[src/rtl/fetch_unit_pkg.sv]
// Shared definitions for the instruction fetch stage: FSM encoding, bubble
// instruction and reset PC defaults.
package fetch_unit_pkg;

  typedef enum logic [1:0] {
    StReq  = 2'd0,
    StWait = 2'd1,
    StDrop = 2'd2,
    StHold = 2'd3
  } fetch_state_e;

  localparam logic [31:0] FetchNop     = 32'h0000_0013;
  localparam logic [31:0] FetchResetPc = 32'h0000_0000;

  // Sequential PC step; wraps naturally at 2^32.
  function automatic logic [31:0] fetch_next_pc(input logic [31:0] pc);
    return pc + 32'd4;
  endfunction

endpackage

[src/rtl/fetch_skid_buf.sv]
// One-entry instruction skid buffer; holds a response that arrived while the
// IF/ID register could not accept it. Clear has priority over load.
module fetch_skid_buf (
  input  logic        clk,
  input  logic        rst_n,
  input  logic        i_load,
  input  logic        i_clear,
  input  logic [31:0] i_data,
  output logic [31:0] o_data,
  output logic        o_valid
);

  logic [31:0] r_data;
  logic        r_valid;

  always_ff @(posedge clk) begin
    if (!rst_n) begin
      r_data  <= '0;
      r_valid <= 1'b0;
    end else if (i_clear) begin
      r_valid <= 1'b0;
    end else if (i_load) begin
      r_data  <= i_data;
      r_valid <= 1'b1;
    end
  end

  assign o_data  = r_data;
  assign o_valid = r_valid;

endmodule

[src/rtl/fetch_unit.sv]
// Instruction fetch stage: PC, single-outstanding imem request handshake,
// IF/ID pipeline register and redirect/stall/flush handling.
module fetch_unit
  import fetch_unit_pkg::*;
#(
  parameter logic [31:0] RESET_PC = FetchResetPc,
  parameter logic [31:0] NOP      = FetchNop
) (
  input  logic        clk,
  input  logic        rst_n,
  input  logic        PC_EN_IF,
  input  logic        reg_FD_stall,
  input  logic        reg_FD_flush,
  input  logic        Branch_ID,
  input  logic [31:0] PC_target_ID,
  output logic        imem_req,
  output logic [31:0] imem_addr,
  input  logic        imem_ack,
  input  logic [31:0] imem_rdata,
  output logic [31:0] PC_ID,
  output logic [31:0] inst_ID,
  output logic        valid_ID,
  output logic        fetch_busy
);

  fetch_state_e r_state, w_state_next;
  logic [31:0]  r_pc, w_pc_next;
  logic [31:0]  r_addr;
  logic [31:0]  r_pc_id, w_pc_id_next;
  logic [31:0]  r_inst_id, w_inst_id_next;
  logic         r_valid_id, w_valid_id_next;

  logic         w_can_advance;
  logic         w_deliver;
  logic [31:0]  w_deliver_data;
  logic         w_skid_load, w_skid_clear, w_skid_valid;
  logic [31:0]  w_skid_data;

  // A response is only consumed into IF/ID when the whole front end may move.
  assign w_can_advance = PC_EN_IF & ~reg_FD_stall & ~reg_FD_flush;

  fetch_skid_buf u_skid (
    .clk     (clk),
    .rst_n   (rst_n),
    .i_load  (w_skid_load),
    .i_clear (w_skid_clear),
    .i_data  (imem_rdata),
    .o_data  (w_skid_data),
    .o_valid (w_skid_valid)
  );

  always_comb begin
    w_state_next   = r_state;
    w_pc_next      = r_pc;
    w_pc_id_next   = r_pc_id;
    w_inst_id_next = r_inst_id;
    w_valid_id_next = r_valid_id;
    w_deliver      = 1'b0;
    w_deliver_data = imem_rdata;
    w_skid_load    = 1'b0;
    w_skid_clear   = 1'b0;

    case (r_state)
      StReq, StWait: begin
        if (Branch_ID) begin
          // Without an ack the old request is still live and must be drained.
          w_state_next = imem_ack ? StReq : StDrop;
        end else if (imem_ack) begin
          if (w_can_advance) begin
            w_deliver    = 1'b1;
            w_state_next = StReq;
          end else begin
            w_skid_load  = 1'b1;
            w_state_next = StHold;
          end
        end else begin
          w_state_next = StWait;
        end
      end
      StDrop: begin
        if (imem_ack) w_state_next = StReq;
      end
      StHold: begin
        if (Branch_ID) begin
          w_skid_clear = 1'b1;
          w_state_next = StReq;
        end else if (w_can_advance) begin
          w_skid_clear   = 1'b1;
          w_state_next   = StReq;
          w_deliver      = w_skid_valid;
          w_deliver_data = w_skid_data;
        end
      end
      default: w_state_next = StReq;
    endcase

    if (w_deliver) w_pc_next = fetch_next_pc(r_pc);
    if (Branch_ID) w_pc_next = PC_target_ID;

    // Branch/flush always bubble; an unstalled slot with nothing new bubbles too.
    if (Branch_ID || reg_FD_flush || (!reg_FD_stall && !w_deliver)) begin
      w_inst_id_next  = NOP;
      w_valid_id_next = 1'b0;
    end else if (w_deliver) begin
      w_pc_id_next    = r_pc;
      w_inst_id_next  = w_deliver_data;
      w_valid_id_next = 1'b1;
    end
  end

  always_ff @(posedge clk) begin
    if (!rst_n) begin
      r_state    <= StReq;
      r_pc       <= RESET_PC;
      r_addr     <= RESET_PC;
      r_pc_id    <= '0;
      r_inst_id  <= NOP;
      r_valid_id <= 1'b0;
    end else begin
      r_state    <= w_state_next;
      r_pc       <= w_pc_next;
      r_pc_id    <= w_pc_id_next;
      r_inst_id  <= w_inst_id_next;
      r_valid_id <= w_valid_id_next;
      // Latch the issued address so it stays stable through WAIT/DROP.
      if (r_state == StReq) r_addr <= r_pc;
    end
  end

  // Gated by rst_n so no request is visible while reset is held.
  assign imem_req   = rst_n & (r_state != StHold);
  assign imem_addr  = (r_state == StReq) ? r_pc : r_addr;
  assign fetch_busy = (r_state == StWait) | (r_state == StDrop);
  assign PC_ID      = r_pc_id;
  assign inst_ID    = r_inst_id;
  assign valid_ID   = r_valid_id;

endmodule

[config.mk]
export PLATFORM = ihp-sg13g2
export DESIGN_NAME = fetch_unit
export DESIGN_NICKNAME = d
export VERILOG_FILES = /design/src/rtl/fetch_unit_pkg.sv /design/src/rtl/fetch_skid_buf.sv /design/src/rtl/fetch_unit.sv
export SDC_FILE = /design/constraint.sdc
export NUM_CORES = 1
export LEC_CHECK = 0
export ABC_AREA = 1
export BUFFER_PORTS_ARGS = -buffer_cell sg13g2_buf_2
export CAP_MARGIN = 20
export CORE_MARGIN = 30
export CORE_UTILIZATION = 45
export DETAILED_ROUTE_END_ITERATION = 8
export GPL_TIMING_DRIVEN = 0
export HOLD_SLACK_MARGIN = 0.03
export PLACE_DENSITY = 0.72
export SKIP_CTS_REPAIR_TIMING = 1
export SLEW_MARGIN = 20
export SYNTH_ARGS = -nofsm -noshare
export SYNTH_HDL_FRONTEND = slang
export SYNTH_SLANG_ARGS = --single-unit
[constraint.sdc]
create_clock -name clk -period 2.8 [get_ports clk]
set_clock_uncertainty 0.05 [all_clocks]
set_input_delay 0.14 -clock clk [delete_from_list [all_inputs] [get_ports clk]]
set_output_delay 0.14 -clock clk [all_outputs]
set_load 0.01 [all_outputs]
==> summary.md, run 1 <==
| Metric | Value |
|---|---|
| CTS tree | `done` |
| Fin crit share | `0.965` |
| Worst Path Arrival | `2.89 ns` |
| Power Total | `0.00633 W` |
| Via-to-Cell Ratio | `5.44` |
| Reg-to-reg setup timing slack | `0.1 ns` |
| Minimum clock period | `2.70 ns` |
| # setup viols final | `0` |
| Mean Syn Cell Area | `15.6 um^2` |
| WHS Endpoint | `PC_ID[14]` |
| Slew @ Worst Pin | `0.306 ns` |
| Top Ports | `170` |
| Max Slew Vio Count | `0` |
| Total grt overflow | `0` |
| Seq/Total Area, Yosys | `0.566` |
| DRT Pass-1 Iters | `5` |
| Ys flop type | `dfrbpq_1` |
| Reg area | `8040 um^2` |
| Fin area | `20200 um^2` |
| RSZ-0062 raised after global routing | `yes` |
| Rel. slew slack | `0.878` |
| Multi-input gate area | `5130 um^2` |
| Most frequent cells in the layout | `buf_2, tiehi, dfrbpq_1` |
| DP Area | `17300 um^2` |
| Die ar. | `56500 um^2` |
| Most common cell after layout, fill and taps aside | `buf_2` |
| Placed wire-length estimate | `30500 um` |
| Diodes inserted | `0` |
| Area grow syn2layout | `42.2%` |
| TAP cells | `0` |
| Reg-to-reg startpoint | `r_pc[4]` |
| Post-synthesis cell type count | `23` |
| GPL Wtd Cong | `0.537` |
| Worst-skew pair later-pin latency | `0.39 ns` |
| Core Box Area | `30800 um^2` |
| Max-cap violations | `0` |
| # DRC | `0` |
| Synthesized instance count | `911` |
| Post-route ant nets | `0` |
| Filler instances | `1557` |
| Status | `complete, but fails checks` |
| Tot GR Track Use | `0.0864` |
| Hold Crit Depth | `4` |
| Sw Pwr | `0.00111 W` |
| Largest net degree at the start of global routing | `17` |
| Power share of the clock group | `0.391` |
| Fmax | `370 MHz` |
| Internal Power | `0.00522 W` |
| # clock sinks | `164` |
| Max-fanout violation count | `1` |
| Failing checks | `fanout limit` |
| Starting DRT DRC Count | `484` |
| Synth Register Bits | `164` |
| Final Hold Fails | `0` |
| CP max FO | `6` |
| Initial antenna violation count | `0` |
| CP Class | `reg -> reg` |
| Vias | `7901` |
| Die W | `238 um` |
| Part of the power in registers | `0.527` |
| WL final | `38800 um` |
| Die Ht | `238 um` |
| Core Util, Final | `0.655` |
| Clock buffer count from CTS | `49` |
| Pre-CTS setup slack | `-0.259 ns` |
| Power Density | `314 nW/um^2` |
| Comb power frac | `0.082` |
| # rows | `46` |
| Switch share | `0.176` |
| Worst Setup End Kind | `flop` |
| Share of post-route cells with drive strength above 1 | `0.164` |
| Mapped Area | `14200 um^2` |
| Synth warnings | `1` |
| Leakage | `797 nW` |
| Global-route wire length before repair | `55500 um` |
| FF-to-FF End | `r_pc[29]` |
| Port Buffers | `167` |
| Nets | `1521` |
| Root Driver | `buf_8` |
| Final WS setup | `0.0994 ns` |
| Worst reg-to-reg path cell count | `18` |
| H-tree Lvls | `5` |
| VDD IR max | `13.1 mV` |
| Vias in the first global route | `7568` |
| Worst Path Required | `2.99 ns` |
| Worst Hold Class | `in -> reg` |
| Hold Crit Start | `rst_n` |
| Initial Util | `0.461` |
| Clock slew at reported path FFs | `0.03 ns` |
| Crit path launch type | `flop` |
| Fin Hold WS | `0.0723 ns` |
| Post-DR wirelength/cell | `26.7 um` |
| Clock buffer depth | `3` |
## registers in the layout, indices dropped and copies added, names as in the netlist
name            cells
u_skid.o_data      32
r_state             2
u_skid.o_valid      1
PC_ID              32
valid_ID            1
inst_ID            32
r_addr             32
r_pc               32
## how the worst max path moves through the flow
stage | from | end | slack, ns | cells past startpoint
final | r_pc[4] | r_pc[29] | 0.1 | 18
after global routing | r_pc[4] | r_pc[29] | -0.20 | 18
after CTS | r_pc[2] | r_pc[30] | -0.29 | 14
after detailed placement | r_pc[2] | r_pc[31] | -0.26 | 14
after global placement | r_pc[2] | r_pc[31] | -0.14 | 14
after floorplan | r_pc[2] | r_pc[31] | 0.37 | 14
## stage by stage
| step | cells | setup TNS [ns] |
|---|---|---|
| 2_1_floorplan | 1074 | 0 |
| 3_3_place_gp | 1241 | -0.482 |
| 3_5_place_dp | 1302 | -1.15 |
| 4_1_cts | 1355 | -1.39 |
| 5_1_grt | 1452 | -1.04 |
| 6_report | 1452 | 0 |
## cell families (layout without fill, tap and decap cells)
kind of cell,Yosys count,count (layout),synth area share
XOR/XNOR,5,5,0.00511
AND/OR/NAND/NOR,328,328,0.184
AO/OA/AOI/OAI,262,262,0.172
other,1,164,0.000511
flip-flops,164,164,0.566
buffers and inverters,151,529,0.0725
## metal layers
metal	wire length, um	up-vias	GRT usage
Metal1	-	4071	-
Metal2	20300	3563	0.214
Metal3	16600	265	0.135
Metal4	1960	2	0.00583
Metal5	1	-	0
## cell type report
cell class / instances / share of cell area
clock buffer: 49 / 0.0745
inverter: 81 / 0.0219
tie: 164 / 0.0590
timing repair buffer: 325 / 0.162
clock inverter: 4 / 0.00108
multi-input combinational: 595 / 0.254
buffer: 70 / 0.0291
sequential: 164 / 0.398
## cells in the mapped netlist, drive strengths merged (4+ instances only)
| cell | number | area [um^2] |
|---|---|---|
| a21oi | 129 | 1180 |
| a22oi | 27 | 293 |
| buf | 70 | 588 |
| dfrbpq | 164 | 8030 |
| inv | 81 | 441 |
| nand2 | 124 | 900 |
| nand2b | 13 | 123 |
| nand3 | 28 | 254 |
| nand3b | 4 | 50.8 |
| nand4 | 5 | 54.4 |
| nor2 | 111 | 806 |
| nor3 | 40 | 399 |
| o21ai | 105 | 953 |
## power by group through the flow
stage | Combinational, W | Clock, W | Sequential [W]
global route | 0.000579 | 0.00260 | 0.00334
CTS | 0.000451 | 0.00250 | 0.00334
detailed placement | 0.000447 | 0 | 0.00336
global placement | 0.000419 | 0 | 0.00336
finish | 0.000517 | 0.00248 | 0.00334
floorplan | 0.000245 | 0 | 0.00335
## worst max-delay path, stage by stage, from the launching register on
cell and delay [ns]:
dfrbpq_2 0.20, nand3_1 0.13, nor3_2 0.16, nand4_1 0.13
buf_2 0.12, nor3_2 0.15, nand4_1 0.14, buf_2 0.13
nor3_2 0.16, nand4_1 0.23, nor3_2 0.16, nand4_1 0.12
buf_2 0.11, nor3_2 0.17, buf_1 0.12, nand2_2 0.06
nand2b_1 0.05, nand3_1 0.07, a21oi_1 0.08
Note: power is estimated with default switching activity, not from simulation.
==> run 2: changes to the inputs <==
- CTS_BUF_LIST: not set -> sg13g2_buf_4 sg13g2_buf_8
==> run 2 against run 1 <==
Net effect:
- the run still ends with fanout limit unresolved
- die area is the same
- critical path depth shrank 1
- via count shrank 1.4%
- sequential power is essentially flat
- final cell count shrank 0.96%
- register-to-register slack gained 0.03 ns
- worst setup slack gained 0.027 ns
- final area shrank 2.7%
- first-iteration DRC count shrank 10%
- fmax grew 1.0%
- worst hold slack lost 0.038 ns
==> summary.md, run 2 (synthesized netlist as in run 1, its figures left out) <==
| Metric | Value |
|---|---|
| Most frequent cells in the layout | `buf_2, tiehi, dfrbpq_1` |
| Die Ht | `238 um` |
| Fin crit share | `0.955` |
| Setup TNS | `0 ns` |
| Minimum clock period | `2.67 ns` |
| Comb power frac | `0.087` |
| Internal Power | `0.00480 W` |
| Global-route wire length before repair | `55200 um` |
| # rows | `46` |
| H-tree Lvls | `5` |
| Reg-to-reg setup timing slack | `0.13 ns` |
| Final Hold Fails | `0` |
| Vias | `7792` |
| CP startpoint | `r_pc[4]` |
| Max-fanout violation count | `1` |
| Placed instance count | `1302` |
| Power Total | `0.00583 W` |
| Pre-CTS setup slack | `-0.259 ns` |
| Clock buffer count from CTS | `49` |
| Initial antenna violation count | `0` |
| Root Driver | `buf_8` |
| Worst Path Arrival | `2.80 ns` |
| GPL Wtd Cong | `0.537` |
| Post-DR wirelength/cell | `26.6 um` |
| Core Box Area | `30800 um^2` |
| Filler instances | `1596` |
| Clock slew at reported path FFs | `0.03 ns` |
| Rel. slew slack | `0.893` |
| Max Slew Vio Count | `0` |
| Most common cell after layout, fill and taps aside | `buf_2` |
| # clock sinks | `164` |
| Crit path largest cell delay | `0.24 ns` |
| Power Density | `297 nW/um^2` |
| Worst Setup End Kind | `flop` |
| # setup viols final | `0` |
| CTS tree | `done` |
| RSZ-0062 raised after global routing | `yes` |
| Setup crit end | `r_pc[30]` |
| Placed wire-length estimate | `30500 um` |
| Power share of the clock group | `0.341` |
| Core Util, Final | `0.638` |
| Metal3 wire length | `16500 um` |
| Status | `complete, but fails checks` |
| Vias in the first global route | `7540` |
| Worst Hold Class | `in -> reg` |
| Share of post-route cells with drive strength above 1 | `0.163` |
| Die ar. | `56500 um^2` |
| Total grt overflow | `0` |
| CP max FO | `6` |
| Initial Util | `0.461` |
| Largest net degree at the start of global routing | `17` |
| Tot GR Track Use | `0.0860` |
| Max-cap violations | `0` |
| Clock buffer depth | `3` |
| Crit path launch type | `flop` |
| Reg area | `8040 um^2` |
| Top Ports | `170` |
| VDD IR max | `4.50 mV` |
| Final WS setup | `0.127 ns` |
| Metal2 WL | `19900 um` |
| Reg-to-reg startpoint | `r_pc[4]` |
| Worst-skew pair later-pin latency | `0.31 ns` |
| Sw Pwr | `0.00104 W` |
| Failing checks | `fanout limit` |
| Diodes inserted | `0` |
| Port Buffers | `167` |
| Post-route ant nets | `0` |
| FF-to-FF End | `r_pc[30]` |
| CP cell instances | `nand3_1 > nor3_2 > nand4_1 > buf_2 > nor3_2 > nand4_1 > buf_2 > nor3_2 > nand4_1 > nor3_2 > nand4_1 > buf_2 > nor3_2 > nand3_1 > nand2b_2 > nand3_1 > a21oi_1` |
| Starting DRT DRC Count | `435` |
| # DRC | `0` |
| Die W | `238 um` |
| Switch share | `0.178` |
| CP Class | `reg -> reg` |
| TAP cells | `0` |
| WL final | `38300 um` |
| Nets | `1507` |
| Slew @ Worst Pin | `0.267 ns` |
| Crit-path slowest cell | `nand4_1` |
| Cell mode on critical path | `nor3_2` |
| Metal4 WL | `1780 um` |
| Area grow syn2layout | `38.4%` |
| Worst reg-to-reg path cell count | `17` |
| Non-Filler Instances | `1438` |
| Fmax | `374 MHz` |
| Multi-input gate area | `5120 um^2` |
| Worst Path Required | `2.92 ns` |
| Leakage | `814 nW` |
| DRT Pass-1 Iters | `4` |
| Part of the power in registers | `0.572` |
| Via-to-Cell Ratio | `5.42` |
run 2: cell count changes in the layout (fill, tap and decap cells not counted):
cell           delta
inv_1             +1
inv_2             -1
buf_16           -16
nand2_2           -2
dlygate4sd3_1     -9
nand2_1           +2
buf_1             -5
buf_8            +16
run 2: worst min path at each step:
stage	cells after the start	from	slack, ns	endpoint
floorplan	2	u_skid.o_data[0]	0.22	u_skid.o_data[0]
global placement	2	PC_ID[31]	0.23	PC_ID[31]
detailed placement	2	PC_ID[24]	0.23	PC_ID[24]
finish	3	imem_rdata[7]	0.03	u_skid.o_data[7]
CTS	3	PC_target_ID[2]	-0.03	r_pc[2]
global route	3	PC_target_ID[28]	0.03	r_pc[28]
run 2: per-layer routing:
layer   part of all wire  vias to the layer above  GRT usage
Metal1                 -                     4035          -
Metal2              0.52                     3507      0.211
Metal3              0.43                      244      0.136
Metal4             0.046                        6    0.00583
Metal5            0.0022                        -          0
run 2: power groups by stage:
stage / sequential (W) / combinational, W / clock, W
2_1_floorplan: 0.00335 / 0.000245 / 0
3_3_place_gp: 0.00336 / 0.000419 / 0
3_5_place_dp: 0.00336 / 0.000447 / 0
4_1_cts: 0.00334 / 0.000450 / 0.00201
5_1_grt: 0.00334 / 0.000569 / 0.00211
6_report: 0.00334 / 0.000506 / 0.00199
run 2: final cells by class:
type,instances,area share
clock inverter,4,0.00111
timing repair buffer,311,0.157
inverter,81,0.0224
clock buffer,49,0.0588
sequential,164,0.409
tie,164,0.0606
multi-input combinational,595,0.261
buffer,70,0.0299
run 2: stage by stage:
step	instance area, um^2	hold WS (ns)
floorplan	15400	0.221
global route	19600	0.0301
finish	19600	0.0338
CTS	18500	-0.0330
detailed placement	17300	0.228
global placement	16900	0.227
run 2: critical path, delay by kind of cell, from the launching register on:
kind | cells | cell delay, ns
buffers and inverters | 3 | 0.35
DFF | 1 | 0.20
AOI/OAI and AO/OA | 1 | 0.07
and+or+nand+nor | 13 | 1.86
==> run 3: changes to the inputs <==
==> constraint.sdc (replaced) <==
create_clock -name clk -period 2.8 [get_ports clk]
set_clock_uncertainty 0.05 [all_clocks]
set_input_delay 0 -clock clk [delete_from_list [all_inputs] [get_ports clk]]
set_output_delay 0 -clock clk [all_outputs]
set_load 0.01 [all_outputs]
==> run 3 against run 2 <==
Net effect:
- the run still ends with fanout limit unresolved
- critical path depth unchanged
- clock-buffer cell count unchanged
- global-route usage did not move
- critical path type unchanged
==> summary.md, run 3 (synthesized netlist as in run 1, its figures left out) <==
| Metric | Value |
|---|---|
| Internal Power | `0.00481 W` |
| Fin Hold WS | `0.0389 ns` |
| Fin crit share | `0.952` |
| CP max FO | `6` |
| Part of the power in registers | `0.570` |
| Max-fanout violation count | `1` |
| Most frequent cells in the layout | `buf_2, tiehi, dfrbpq_1` |
| Final WS setup | `0.135 ns` |
| Sw Pwr | `0.00104 W` |
| Metal4 WL | `1820 um` |
| Leakage | `805 nW` |
| VDD IR max | `4.53 mV` |
| Metal3 wire length | `16500 um` |
| Top Ports | `170` |
| Power share of the clock group | `0.341` |
| GPL Wtd Cong | `0.537` |
| Diodes inserted | `0` |
| Core Box Area | `30800 um^2` |
| Root Driver | `buf_8` |
| Switch share | `0.178` |
| # rows | `46` |
| Initial Util | `0.461` |
| Most common cell after layout, fill and taps aside | `buf_2` |
| Status | `complete, but fails checks` |
| Minimum clock period | `2.67 ns` |
| Worst Path Required | `2.92 ns` |
| Post-DR wirelength/cell | `26.7 um` |
| Metal2 WL | `20500 um` |
| Vias in the first global route | `7540` |
| Power Density | `294 nW/um^2` |
| Max Slew Vio Count | `0` |
| WL final | `38800 um` |
| # DRC | `0` |
| Reg area | `8040 um^2` |
| Pre-CTS setup slack | `-0.259 ns` |
| # clock sinks | `164` |
| Final Hold Fails | `0` |
| TAP cells | `0` |
| Multi-input gate area | `5120 um^2` |
| Placed wire-length estimate | `30500 um` |
| Slew @ Worst Pin | `0.279 ns` |
| H-tree Lvls | `5` |
| Fmax | `375 MHz` |
| Die ar. | `56500 um^2` |
| Global-route wire length before repair | `55200 um` |
| Crit path launch type | `flop` |
| Area grow syn2layout | `40.0%` |
| Share of post-route cells with drive strength above 1 | `0.162` |
| Port Buffers | `167` |
| DRT Pass-1 Iters | `5` |
| Die Ht | `238 um` |
| Clock buffer depth | `3` |
| Starting DRT DRC Count | `487` |
| Largest net degree at the start of global routing | `17` |
| Clock buffer count from CTS | `49` |
| Initial antenna violation count | `0` |
| Vias | `7916` |
| Via-to-Cell Ratio | `5.45` |
| Worst-skew pair later-pin latency | `0.31 ns` |
| Max-cap violations | `0` |
| Comb power frac | `0.089` |
| # setup viols final | `0` |
| CTS tree | `done` |
| Clock slew at reported path FFs | `0.02 ns` |
| Die W | `238 um` |
| Post-route ant nets | `0` |
| Total grt overflow | `0` |
| Worst Path Arrival | `2.79 ns` |
| CP Class | `reg -> reg` |
| Failing checks | `fanout limit` |
| Worst Setup End Kind | `flop` |
| Tot GR Track Use | `0.0860` |
| Filler instances | `1579` |
| Nets | `1521` |
| Rel. slew slack | `0.889` |
| RSZ-0062 raised after global routing | `yes` |
| Worst Hold Class | `in -> reg` |
[run 3: worst max-delay path, stage by stage, from the launching register on]
cell and delay, ns:
dfrbpq_2 0.20, nand3_1 0.13, nor3_2 0.16, nand4_1 0.13
buf_2 0.12, nor3_2 0.15, nand4_1 0.14, buf_2 0.12
nor3_2 0.15, nand4_1 0.23, nor3_2 0.16, nand4_1 0.13
buf_2 0.11, nor3_2 0.18, nand3_1 0.17, nand2b_2 0.05
nand3_1 0.07, a21oi_1 0.08
[run 3: power by group through the flow]
stage	clock, W	combinational [W]	sequential, W
final	0.00199	0.000522	0.00334
after global routing	0.00211	0.000585	0.00334
after CTS	0.00201	0.000450	0.00334
after detailed placement	0	0.000447	0.00336
after global placement	0	0.000419	0.00336
after floorplan	0	0.000245	0.00335
[run 3: layout make-up]
| class | count | area share |
|---|---|---|
| Buffer | 70 | 0.0296 |
| Clock buffer | 49 | 0.0582 |
| Clock inverter | 4 | 0.00110 |
| Inverter | 81 | 0.0222 |
| Multi-Input combinational cell | 595 | 0.258 |
| Sequential cell | 164 | 0.405 |
| Tie cell | 164 | 0.0599 |
| Timing Repair Buffer | 325 | 0.167 |
[run 3: path summary, 6_finish.rpt]
path / startpoint / to / slack, ns / cells past startpoint
min reg2reg: PC_ID[28] / PC_ID[28] / 0.24 / 2
min: PC_EN_IF / r_state[0] / 0.04 / 4
max reg2reg: r_pc[4] / r_pc[30] / 0.13 / 17
max: r_pc[4] / r_pc[30] / 0.13 / 17
[run 3: per-layer routing]
layer,global-route usage,share of wire
Metal5,0,0
Metal4,0.00583,0.047
Metal2,0.211,0.53
Metal3,0.136,0.43
[run 3: per-stage QoR]
stage	utilization	power (W)	TNS, ns	instances	area [um^2]
finish	0.645	0.00585	0	1452	19900
global route	0.645	0.00604	-0.370	1452	19900
CTS	0.601	0.00580	-1.30	1355	18500
detailed placement	0.563	0.00381	-1.15	1302	17300
global placement	0.548	0.00378	-0.482	1241	16900
floorplan	-	0.00360	0	1074	15400
